--- config.mk ---
export PLATFORM = ihp-sg13g2
export DESIGN_NAME = wb_lock_scheduler
export DESIGN_NICKNAME = d
export VERILOG_FILES = /design/src/rtl/wb_lock_scheduler.sv
export SDC_FILE = /design/constraint.sdc
export NUM_CORES = 1
export LEC_CHECK = 0
export CORE_MARGIN = 18
export CORE_UTILIZATION = 40
export CTS_CLUSTER_SIZE = 6
export DETAILED_ROUTE_END_ITERATION = 10
export DONT_BUFFER_PORTS = 1
export GPL_ROUTABILITY_DRIVEN = 0
export REMOVE_ABC_BUFFERS = 1
export SLEW_MARGIN = 20
export SYNTH_ARGS = -nofsm -noshare
export SYNTH_HDL_FRONTEND = slang
export SYNTH_SLANG_ARGS = --single-unit
export TNS_END_PERCENT = 50
--- constraint.sdc ---
create_clock -name clk_i -period 3.4 [get_ports clk_i]
set_input_delay 0.68 -clock clk_i [delete_from_list [all_inputs] [get_ports clk_i]]
set_output_delay 0.68 -clock clk_i [all_outputs]
set_load 0.01 [all_outputs]
--- src/rtl/wb_lock_scheduler.sv ---
// Register-lock scoreboard and writeback scheduler: counts outstanding writers per register,
// arbitrates execution-unit writebacks round-robin onto one register-file port, releases locks on commit.
module wb_lock_scheduler #(
  parameter int NUM_REGS = 32,
  parameter int NUM_WB   = 4,
  parameter int XLEN     = 64,
  parameter int CNT_W    = 2,
  localparam int AW      = $clog2(NUM_REGS),
  localparam int PW      = (NUM_WB > 1) ? $clog2(NUM_WB) : 1
) (
  input  logic                   clk_i,
  input  logic                   arst_i,
  input  logic                   clear_i,
  input  logic                   launch_i,
  input  logic [AW-1:0]          launch_rd_i,
  output logic                   launch_ready_o,
  output logic [NUM_REGS-1:0]    locks_o,
  input  logic [NUM_WB-1:0]      wb_valid_i,
  input  logic [NUM_WB*AW-1:0]   wb_rd_i,
  input  logic [NUM_WB*XLEN-1:0] wb_data_i,
  output logic [NUM_WB-1:0]      wb_ready_o,
  output logic                   rf_we_o,
  output logic [AW-1:0]          rf_waddr_o,
  output logic [XLEN-1:0]        rf_wdata_o,
  output logic                   underflow_o
);

  localparam logic [CNT_W-1:0] CNT_MAX = '1;

  logic [CNT_W-1:0] cnt_q [NUM_REGS];
  logic [CNT_W-1:0] cnt_d [NUM_REGS];
  logic [PW-1:0]    ptr_q, ptr_d;
  logic             rf_we_q, rf_we_d;
  logic [AW-1:0]    rf_waddr_q, rf_waddr_d;
  logic [XLEN-1:0]  rf_wdata_q, rf_wdata_d;
  logic             underflow_q, underflow_d;

  logic             grant_v;
  logic [PW-1:0]    grant_idx;
  logic [AW-1:0]    grant_rd;
  logic [XLEN-1:0]  grant_data;
  logic             launch_acc;
  logic             inc, dec;

  assign launch_ready_o = (launch_rd_i == '0) || (cnt_q[launch_rd_i] != CNT_MAX);
  assign launch_acc     = launch_i && launch_ready_o && (launch_rd_i != '0) && !clear_i;

  always_comb begin
    locks_o = '0;
    for (int r = 1; r < NUM_REGS; r++) locks_o[r] = (cnt_q[r] != '0);
  end

  // Round-robin scan starting at ptr_q; no grant while flushing or in reset.
  always_comb begin : arb
    int idx;
    // NOTE: every combinational output gets a default first so no path can infer a latch.
    grant_v    = 1'b0;
    grant_idx  = '0;
    grant_rd   = '0;
    grant_data = '0;
    for (int i = 0; i < NUM_WB; i++) begin
      idx = int'(ptr_q) + i;
      if (idx >= NUM_WB) idx = idx - NUM_WB;
      if (!grant_v && wb_valid_i[PW'(idx)]) begin
        grant_v   = 1'b1;
        grant_idx = PW'(idx);
      end
    end
    if (arst_i || clear_i) grant_v = 1'b0;
    for (int u = 0; u < NUM_WB; u++) begin
      if (grant_idx == PW'(u)) begin
        grant_rd   = wb_rd_i[u*AW +: AW];
        grant_data = wb_data_i[u*XLEN +: XLEN];
      end
    end
  end

  assign wb_ready_o = grant_v ? (NUM_WB'(1) << grant_idx) : '0;

  always_comb begin
    ptr_d       = ptr_q;
    rf_we_d     = 1'b0;
    rf_waddr_d  = rf_waddr_q;
    rf_wdata_d  = rf_wdata_q;
    underflow_d = underflow_q;
    cnt_d       = cnt_q;
    inc         = 1'b0;
    dec         = 1'b0;
    if (clear_i) begin
      ptr_d       = '0;
      underflow_d = 1'b0;
      for (int r = 0; r < NUM_REGS; r++) cnt_d[r] = '0;
    end else begin
      if (grant_v) begin
        ptr_d      = (grant_idx == PW'(NUM_WB - 1)) ? '0 : grant_idx + 1'b1;
        rf_we_d    = (grant_rd != '0);
        rf_waddr_d = grant_rd;
        rf_wdata_d = grant_data;
      end
      // A launch and a commit to the same register on one edge cancel out.
      for (int r = 1; r < NUM_REGS; r++) begin
        inc = launch_acc && (launch_rd_i == AW'(r));
        dec = rf_we_q && (rf_waddr_q == AW'(r));
        if (dec && (cnt_q[r] == '0)) underflow_d = 1'b1;
        if (inc && !dec) cnt_d[r] = cnt_q[r] + 1'b1;
        else if (dec && !inc && (cnt_q[r] != '0)) cnt_d[r] = cnt_q[r] - 1'b1;
      end
      cnt_d[0] = '0;
    end
  end

  // NOTE: non-blocking assignments so every flop samples pre-edge values regardless of statement order.
  always_ff @(posedge clk_i or posedge arst_i) begin
    if (arst_i) begin
      ptr_q       <= '0;
      rf_we_q     <= 1'b0;
      rf_waddr_q  <= '0;
      rf_wdata_q  <= '0;
      underflow_q <= 1'b0;
      // NOTE: the count array is a small flop bank, not a RAM macro, so it is reset like any register.
      for (int r = 0; r < NUM_REGS; r++) cnt_q[r] <= '0;
    end else begin
      ptr_q       <= ptr_d;
      rf_we_q     <= rf_we_d;
      rf_waddr_q  <= rf_waddr_d;
      rf_wdata_q  <= rf_wdata_d;
      underflow_q <= underflow_d;
      cnt_q       <= cnt_d;
    end
  end

  assign rf_we_o     = rf_we_q;
  assign rf_waddr_o  = rf_waddr_q;
  assign rf_wdata_o  = rf_wdata_q;
  assign underflow_o = underflow_q;

endmodule

# [Word level (Yosys, flattened, before mapping)]
# Cells that the tools add are included.
[word_totals] output_inout_bits=108 ff_bits=137 elab_cells=682 inputBits=289
[classes] shift=1 n_eq_ne=66 order_cmp=9 n_mux=137 n_reduce_logical=360 n_bitwise=2 addsub=70
[op_table] cell="$mux 64" count=4
[op_table] cell="$logic_and 1x1->1" count=192
[op_table] cell="$eq 5x5->1 const B" count=32
[op_table] cell="$mux 2" count=75
[op_table] cell="$reduce_bool 3->1" count=31
[op_table] cell="$eq 5x4->1 const B" count=16
[op_table] cell="$sub 2x1->2 const B" count=35
[op_table] cell="$logic_not 1->1" count=66
[op_table] cell="$add 2x1->2 const B" count=32
[op_table] cell="$logic_not 2->1" count=32
[op_table] cell="$reduce_bool 2->1" count=32
[op_table] cell="$mux 62" count=1
[op_table] cell="$mux 1" count=47
[op_table] cell="$eq 5x3->1 const B" count=8
[op_table] cell="$reduce_bool 32->1" count=1
[op_table] cell="$eq 5x2->1 const B" count=4
[op_table] cell="$mux 5" count=4
[op_table] cell="$lt 2x4->1 const B" count=4
[op_table] cell="$bmux 2 s5" count=1
[op_table] cell="$eq 5x1->1 const B" count=2
[op_table] cell="$reduce_bool 5->1" count=2
[op_table] cell="$ge 3x3->1 const B" count=3
[op_table] cell="$bmux 1 s2" count=4
[op_table] cell="$add 2x2->3 const B" count=2
[op_table] cell="other kinds (13)" count=15

# [Depth between registers and ports, before layout]
# Gate-level depths: netlist of run 1.
[logic_depth] depth_word=35 ltp_mapped=11 mapped_depth_nobuf=7

# [Worst setup path after synthesis of run 1]
# Ideal clock, no wire load.
[synth_path] path_type="input to output" from="input port launch_rd_i[1]" to="output port launch_ready_o" required_time_ns=2.720 slack_ns=1.175 arrival_ns=1.545 n_path_buf=2 path_stages=8 cell_sequence="buf_2 nor2b_2 a22oi_1 or4_1 a221oi_1 buf_2 nor2b_1 a21oi_1"
[synth_between] elab_chain_len=6 word_cells_on_any_way=7 cone_classes="eq/ne: 1; mux: 3; bitwise: 1; reduce/logical: 2"
[synth_rtl] element="start, declared" line="15" text="input logic [AW-1:0] launch_rd_i,"
[synth_rtl] element="$not 5->6 (not written as such)" line="45" text="assign launch_ready_o = (launch_rd_i == '0) || (cnt_q[launch_rd_i] != CNT_MAX);"
[synth_rtl] element="$bmux 2 s5" line="45"
[synth_rtl] element="$mux 2 (not written as such) (2 in series)" line="45"
[synth_rtl] element="$ne 2x2->1" line="45"
[synth_rtl] element="$logic_or 1x1->1 *" line="45"
[synth_rtl] element="end, declared" line="16" text="output logic launch_ready_o,"
# Every way passes the cells marked *; elsewhere a longest branch is shown, timed or not. The select of a mux whose other input is x is not followed.

# [Final worst setup path of run 1]
[layout_path] from="input port launch_rd_i[0]" to="output port launch_ready_o"
# The elaborated chain is that of the path after synthesis.

==> results of run 1 <==
[worst max-delay path: stages]
cell      delay, ns
nor2b_2        0.12
a22oi_1        0.09
or4_1          0.23
a221oi_1       0.29
nor2b_1        0.17
a21oi_1        0.07
[cells by family (layout without fill, tap and decap cells)]
| logic type | Yosys count | count (layout) | share of synthesized area, % |
|---|---|---|---|
| simple gates | 382 | 382 | 19.7 |
| mux | 158 | 158 | 26.0 |
| compound gates | 146 | 146 | 8.64 |
| flops | 135 | 135 | 39.5 |
| buf+inv | 118 | 154 | 5.25 |
| xor+xnor | 10 | 10 | 0.866 |
| other cells | 1 | 1 | 0.0433 |
[metal layers]
layer,up-vias,routed length (um),global-route usage (%)
Metal1,3639,-,-
Metal4,0,1890,0.770
Metal5,-,0,0
Metal3,205,21900,17.3
Metal2,3555,21000,22.7
[how the worst max path moves through the flow]
stage               cells past startpoint        endpoint           start  slack (ns)
detailed placement                      9  rf_wdata_o[36]   wb_valid_i[0]        0.94
floorplan                               4   wb_ready_o[1]   wb_valid_i[2]       -1.68
global placement                        9  rf_wdata_o[33]   wb_valid_i[0]        1.01
global route                            6  launch_ready_o  launch_rd_i[0]        0.98
CTS                                     6  launch_ready_o  launch_rd_i[0]        1.06
finish                                  6  launch_ready_o  launch_rd_i[0]        1.07
[cell usage in the layout, fill, tap and decap left out]
| master | n |
|---|---|
| and4_1 | 4 |
| dfrbpq_1 | 135 |
| mux2_1 | 83 |
| nor4_1 | 8 |
| or2_1 | 46 |
| nand3b_1 | 3 |
| nand3_1 | 12 |
| a21o_1 | 4 |
| nand2_1 | 63 |
| xnor2_1 | 10 |
| a22oi_1 | 12 |
| nand2b_1 | 36 |
| a21oi_1 | 56 |
| o21ai_1 | 58 |
| nand4_1 | 3 |
| mux4_1 | 75 |
| nor2b_1 | 25 |
| buf_16 | 16 |
| and3_1 | 5 |
| nor3_2 | 1 |
| buf_1 | 64 |
| nor3_1 | 41 |
| buf_8 | 33 |
| buf_2 | 4 |
| a221oi_1 | 16 |
| nor2b_2 | 1 |
| or3_1 | 4 |
| and2_1 | 30 |
| inv_1 | 37 |
| or4_1 | 4 |
| nor2_1 | 96 |
| tielo | 1 |
[flip-flops by register name, indices dropped and copies added (netlist names)]
register / count
cnt_q: 62
ptr_q: 2
rf_waddr_o: 5
rf_wdata_o: 64
rf_we_o: 1
underflow_o: 1
[cell type report]
cell class	instances	area, um^2
Fill cell	2383	22800
Multi-Input combinational cell	696	9250
Sequential cell	135	6610
Clock buffer	49	1500
Timing Repair Buffer	68	501
Inverter	30	163
Clock inverter	7	38.1
Tie cell	1	7.26
[where the power goes]
group | internal (mW) | total (mW) | switching [mW]
registers | 2.49 | 2.72 | 0.225
clock network | 1.40 | 1.98 | 0.583
logic | 0.470 | 0.795 | 0.325
==> flow_summary.toml, run 1 <==
[status]
status = "complete, but fails checks"
violations = "max-fanout violations"

[layout]
final_nets = 1270
diodes = 0
finalCoreUtilization_pct = 44.2
drive_gt1_share_pct = 5.58
fin_area_um2 = 18100
final_cells = 986
synthToLayoutAreaGrowth_pct = 7.92

[synth]
ys_ff_latch = 135
synthCells = 950
synth_area_leaders = "dfrbpq_1 39%, mux4_1 17%, mux2_1 9.0%, nor2_1 4.2%, o21ai_1 3.1%"
synth_ff_type = "dfrbpq_1"
yosysMostFrequentCell = "dfrbpq_1"
netlist_area_um2 = 16800
synthTopCellsByCount = "135 x dfrbpq_1, 96 x nor2_1, 83 x mux2_1"
yosysWarnings = 1
ys_seq_area_share_pct = 39.5
yosys.area.top_type_share_pct = 39.5
yosys.cell_types.count = 32
yosysTopAreaCell = "dfrbpq_1"
syn_area_per_cell_um2 = 17.6

[sta]
fin_setup_tns_ns = 0
clock.fmax_mhz = 430
timing.hold.ws_ns = 0.333
hold_violations = 0
setup_violations = 0
drv_fanout = 1
fin_crit_sh_pct = 68.4
tightestPinTransition_ns = 0.452
rsz0062_at_grt = "false"
slew_violations = 0
finalWorstSetupSlack_ns = 1.07
timing.slew.headroom_pct = 82.0
fin_skew_ns = 0.00428
fin_crit_ns = 2.33

[cts]
insertion_delay_ns = 0.36
ctsHtreeMaxLevel = 5
cts_hold_buffers = 0
cts_setup_buffers = 0
cts_tree = "built"
clk_pin_slew_ns = 0.02
root_buffer = "buf_8"
cts_inserted_buffers = 49
cts.sinks = 135
cts.repair.resized = 0
clk_path_buf_depth = 3

[placement]
portBuffers = 0
place_hpwl_mm = 36.9
pre_cts_ws_ns = 0.939
place_inst = 930
place_area_um2 = 16500

[power]
p_leak_nw = 1530
ir_worst_vdd_mv = 2.45
power.total_mw = 5.50
power_density_nw_per_um2 = 304

[detailed_routing]
detail_route.wl_per_cell_um = 45.4
ant_nets = 0
drc = 0
wl_mm = 44.7
num_vias = 7399
dr.pass1.iters = 5
first_iter_violations = 481
viasPerCell = 7.50

[setup_path]
reg2reg_to = "rf_wdata_o[36]"
rr_worst_depth = 9
rrSetupSlack_ns = 1.37
worstPathArrival_ns = 1.65
crit_type = "in -> out"
cp-start-kind = "input pin"
worstPathRequired_ns = 2.72
end_kind = "output pin"
timing.rr.start = "ptr_q[1]"
path_max_fanout = 24

[hold_path]
min-delay-start = "ptr_q[0]"
hold_path.class = "reg -> reg"
hold_end = "ptr_q[0]"
hold-path-cell-count = 2

[grt]
grt_util_all_layers_pct = 10.1
grt_overflow = 0
grt_antenna_before_repair = 0
grt_max_degree = 70
grt_pass1_wl_mm = 64.0
grt_pass1_vias = 7650

[floorplan]
tapCellCount = 0
row_count = 53
start_util_pct = 41.0
die-area_um2 = 57900
die_y_um = 241
coreArea_um2 = 40900
chipWidth_um = 241
io_pins = 397

[run]
cap_violations = 0
(Power assumes the default switching activity.)
==> run 2: changes to the inputs <==
- clock period: 3.4 -> 2.05 ns (I/O delays scaled with it)
==> run 2 against run 1 <==
The flow still finishes with violations (max-fanout violations). Die area unchanged. Highest routed layer is now Metal5. Largest power group unchanged. Sequential power rose by 66%. Cell count grew 1.7%. Cell area grew 1.5%. Clock skew is 0.0030 ns higher. Clock-buffer cell count is the same.
==> flow_summary.toml, run 2 (synthesis results as in run 1) <==
[power]
power.total_mw = 9.16
ir_worst_vdd_mv = 10.8
p_leak_nw = 1530
power_density_nw_per_um2 = 499

[detailed_routing]
num_vias = 7479
detail_route.wl_per_cell_um = 44.3
wl_mm = 44.5
viasPerCell = 7.46
drc = 0
metal2Wirelength_mm = 21.2
first_iter_violations = 581
dr.pass1.iters = 5
dr_wl_metal4_mm = 1.64
top_layer_used = "Metal5"
wl_metal3_mm = 21.6
ant_nets = 0

[layout]
drive_gt1_share_pct = 7.28
final_cells = 1003
final_nets = 1287
finalCoreUtilization_pct = 44.9
fillCellCount = 2343
largest_reg_flops = 64
final_common_cell = "dfrbpq_1"
synthToLayoutAreaGrowth_pct = 9.50
layout_common_cells = "135 x dfrbpq_1, 96 x nor2_1, 83 x mux2_1"
diodes = 0

[sta]
tightestPinTransition_ns = 0.497
slew_violations = 0
setup_violations = 0
clock.fmax_mhz = 533
fin_crit_ns = 1.88
hold_violations = 0
drv_fanout = 1
fin_setup_tns_ns = 0
rsz0062_at_grt = "false"
timing.hold.ws_ns = 0.109
timing.slew.headroom_pct = 80.2
fin_crit_sh_pct = 91.5
fin_skew_ns = 0.00728

[grt]
grt_util_all_layers_pct = 9.95
grt_pass1_vias = 7648
grt_antenna_before_repair = 0
grt_pass1_wl_mm = 63.7
grt_overflow = 0
grt_max_degree = 70

[hold_path]
hold_path.class = "in -> reg"
min-delay-start = "clear_i"

[cts]
cts_inserted_buffers = 49
cts_setup_buffers = 0
clk_path_buf_depth = 3
cts.repair.resized = 0
ctsHtreeMaxLevel = 5
cts.sinks = 135
cts_hold_buffers = 0
cts_tree = "built"
insertion_delay_ns = 0.36
clk_pin_slew_ns = 0.03
root_buffer = "buf_8"

[setup_path]
cp-start-kind = "flop"
worstPathRequired_ns = 1.64
crit_type = "reg -> out"
path_max_fanout = 5
crit_end = "launch_ready_o"
reg2reg_to = "underflow_o"
rrSetupSlack_ns = 0.32
rr_worst_depth = 7
timing.rr.start = "rf_waddr_o[4]"
worstPathArrival_ns = 1.47
end_kind = "output pin"
crit_start = "cnt_q[35]"

[run]
cap_violations = 0

[floorplan]
io_pins = 397
chipWidth_um = 241
coreArea_um2 = 40900
die_y_um = 241
tapCellCount = 0
row_count = 53
start_util_pct = 41.0
die-area_um2 = 57900

[placement]
place_inst = 947
portBuffers = 0
place_hpwl_mm = 36.7

[status]
violations = "max-fanout violations"
status = "complete, but fails checks"
## run 2: cell count changes in the layout (fill, tap and decap cells not counted)
cell,delta
and2_1,-1
buf_8,+6
buf_4,+4
and2_2,+1
buf_2,+7
## run 2: final cells by class
cell class	instances	area (um^2)	area share (%)
tie cells	1	7.26	0.0396
clock buffers	49	1500	8.20
flip-flops and latches	135	6610	36.1
inverters	30	163	0.890
clock inverters	7	38.1	0.208
multi-input cells	696	9250	50.4
repair buffers	85	764	4.16
## run 2: how the worst min path moves through the flow
stage	end	slack, ns	cells past startpoint
after floorplan	ptr_q[0]	0.29	2
after global placement	ptr_q[0]	0.32	2
after detailed placement	ptr_q[0]	0.33	2
after CTS	cnt_q[41]	0.12	1
after global routing	cnt_q[42]	0.11	1
final	cnt_q[61]	0.11	1
## run 2: per-layer routing
layer	track usage [%]	vias up
Metal5	0	-
Metal4	0.627	5
Metal3	17.4	211
Metal2	22.3	3594
Metal1	-	3669
## run 2: report_power, final
part / total [mW] / internal, mW / switching (mW)
Sequential: 4.51 / 4.14 / 0.375
Clock: 3.29 / 2.32 / 0.971
Combinational: 1.36 / 0.816 / 0.542
Total: 9.16 / 7.27 / 1.89
## run 2: worst max-delay path, cell delays in order, from the launching register on
cell and delay, ns:
dfrbpq_1 0.23, nand2_1 0.10, mux4_1 0.23, mux2_1 0.13
a221oi_1 0.20, nor2b_1 0.15, a21oi_1 0.07
## run 2: metrics by stage
step | setup slack, ns | instance area, um^2
2_1_floorplan | -2.49 | 16000
3_3_place_gp | 0.277 | 16800
3_5_place_dp | 0.247 | 16800
4_1_cts | 0.0670 | 18300
5_1_grt | 0.0156 | 18300
6_report | 0.174 | 18300
==> run 3: changes to the inputs <==
- CTS_BUF_LIST: default -> sg13g2_buf_4 sg13g2_buf_8
==> run 3 against run 2 <==
The flow still finishes with violations (max-fanout violations). Critical path depth grew 1. Clock power shrank 20%. Combinational power is essentially flat. Via count is essentially flat. Sequential share of layout area grew 0.71 points. Cell area shrank 1.9%. Flip-flop and latch count is the same. Wire length is essentially flat. Maximum frequency shrank 0.74%. Clock-buffer cell count is the same. First-iteration DRC count grew 11%. Critical path type unchanged. Largest power group unchanged.
==> flow_summary.toml, run 3 (synthesis results as in run 1) <==
[sta]
timing.slew.headroom_pct = 80.2
tightestPinTransition_ns = 0.496
clock.fmax_mhz = 529
slew_violations = 0
fin_crit_sh_pct = 92.2
hold_violations = 0
rsz0062_at_grt = "false"
fin_crit_ns = 1.89
drv_fanout = 1
setup_violations = 0
fin_skew_ns = 0.00657

[cts]
cts_setup_buffers = 0
clk_path_buf_depth = 3
cts_hold_buffers = 0
root_buffer = "buf_8"
insertion_delay_ns = 0.30
ctsHtreeMaxLevel = 5
clk_pin_slew_ns = 0.02
cts_tree = "built"
cts.sinks = 135
cts.repair.resized = 0
cts_inserted_buffers = 49

[setup_path]
crit_end = "wb_ready_o[1]"
rr_worst_depth = 7
critPathMaxStageDelay_ns = 0.29
crit_type = "reg -> out"
path_delay_family = "simple AND/OR/NAND/NOR gates"
reg2reg_to = "underflow_o"
timing.critical_path.buf_inv = 1
crit_chain = "nand2b_1 -> o21ai_1 -> a21oi_1 -> and2_1 -> buf_2 -> nand2_1 -> nor2_1"
timing.rr.start = "rf_waddr_o[4]"
cp-start-kind = "flop"
cpMaxStageDelayCell = "and2_1"
end_kind = "output pin"
path_max_fanout = 8
worstPathArrival_ns = 1.48
worstPathRequired_ns = 1.64
crit_start = "ptr_q[0]"
rrSetupSlack_ns = 0.36
cp_num_cells = 7

[layout]
final_common_cell = "dfrbpq_1"
layout_common_cells = "135 x dfrbpq_1, 96 x nor2_1, 83 x mux2_1"
diodes = 0
fin_area_um2 = 18000
synthToLayoutAreaGrowth_pct = 7.40
drive_gt1_share_pct = 7.08
largest_reg_flops = 64
final_nets = 1287

[detailed_routing]
wl_mm = 44.5
dr.pass1.iters = 4
first_iter_violations = 645
wl_metal3_mm = 21.7
drc = 0
viasPerCell = 7.45
num_vias = 7472
metal2Wirelength_mm = 20.9
dr_wl_metal4_mm = 1.88
detail_route.wl_per_cell_um = 44.3
ant_nets = 0

[placement]
place_hpwl_mm = 36.7
portBuffers = 0
place_area_um2 = 16800

[power]
power.total_mw = 8.50
swShare_pct = 21.0
power_density_nw_per_um2 = 472
pwr-share-comb_pct = 16.0
ir_worst_vdd_mv = 7.28
p_sw_mw = 1.79
seqPwrFrac_pct = 53.1
clockPowerShare_pct = 30.9
p_leak_nw = 1540
p_int_mw = 6.71

[run]
cap_violations = 0

[grt]
grt_antenna_before_repair = 0
grt_max_degree = 70
grt_util_all_layers_pct = 9.94
grt_pass1_wl_mm = 63.7
grt_overflow = 0
grt_pass1_vias = 7641

[floorplan]
tapCellCount = 0
row_count = 53
io_pins = 397
start_util_pct = 41.0
chipWidth_um = 241
die-area_um2 = 57900
die_y_um = 241
coreArea_um2 = 40900

[status]
violations = "max-fanout violations"
status = "complete, but fails checks"

[hold_path]
hold_path.class = "in -> reg"
-- run 3: worst min path at each step --
stage | from | end | slack [ns] | cells after the start
floorplan | ptr_q[0] | ptr_q[0] | 0.29 | 2
finish | clear_i | cnt_q[47] | 0.18 | 1
detailed placement | ptr_q[0] | ptr_q[0] | 0.33 | 2
CTS | clear_i | cnt_q[41] | 0.19 | 1
global route | clear_i | cnt_q[41] | 0.17 | 1
global placement | ptr_q[0] | ptr_q[0] | 0.32 | 2
-- run 3: layout make-up --
| type | instances | area [um^2] |
|---|---|---|
| tie | 1 | 7.26 |
| timing repair buffer | 85 | 762 |
| inverter | 30 | 163 |
| clock inverter | 7 | 38.1 |
| sequential | 135 | 6610 |
| clock buffer | 49 | 1160 |
| fill | 2375 | 22900 |
| multi-input combinational | 696 | 9250 |
-- run 3: power groups by stage --
stage / clock [mW] / sequential (mW) / combinational (mW)
floorplan: 0 / 4.40 / 1.36
global placement: 0 / 4.57 / 1.34
detailed placement: 0 / 4.55 / 1.36
CTS: 2.67 / 4.53 / 1.35
global route: 2.79 / 4.57 / 1.45
finish: 2.63 / 4.51 / 1.36
-- run 3: per-layer routing --
layer	part of all wire [%]	track usage [%]
Metal5	0.020	0
Metal2	47	22.3
Metal4	4.2	0.627
Metal3	49	17.3
-- run 3: through the flow --
| step | setup slack, ns | utilization [%] | setup TNS, ns | instances | hold WS, ns |
|---|---|---|---|---|---|
| floorplan | -2.49 | - | -281.16 | 862 | 0.290 |
| global placement | 0.277 | 41.1 | 0 | 947 | 0.316 |
| detailed placement | 0.247 | 41.1 | 0 | 947 | 0.326 |
| CTS | 0.134 | 44.0 | 0 | 1003 | 0.186 |
| global route | 0.0212 | 44.0 | 0 | 1003 | 0.171 |
| finish | 0.160 | 44.0 | 0 | 1003 | 0.181 |
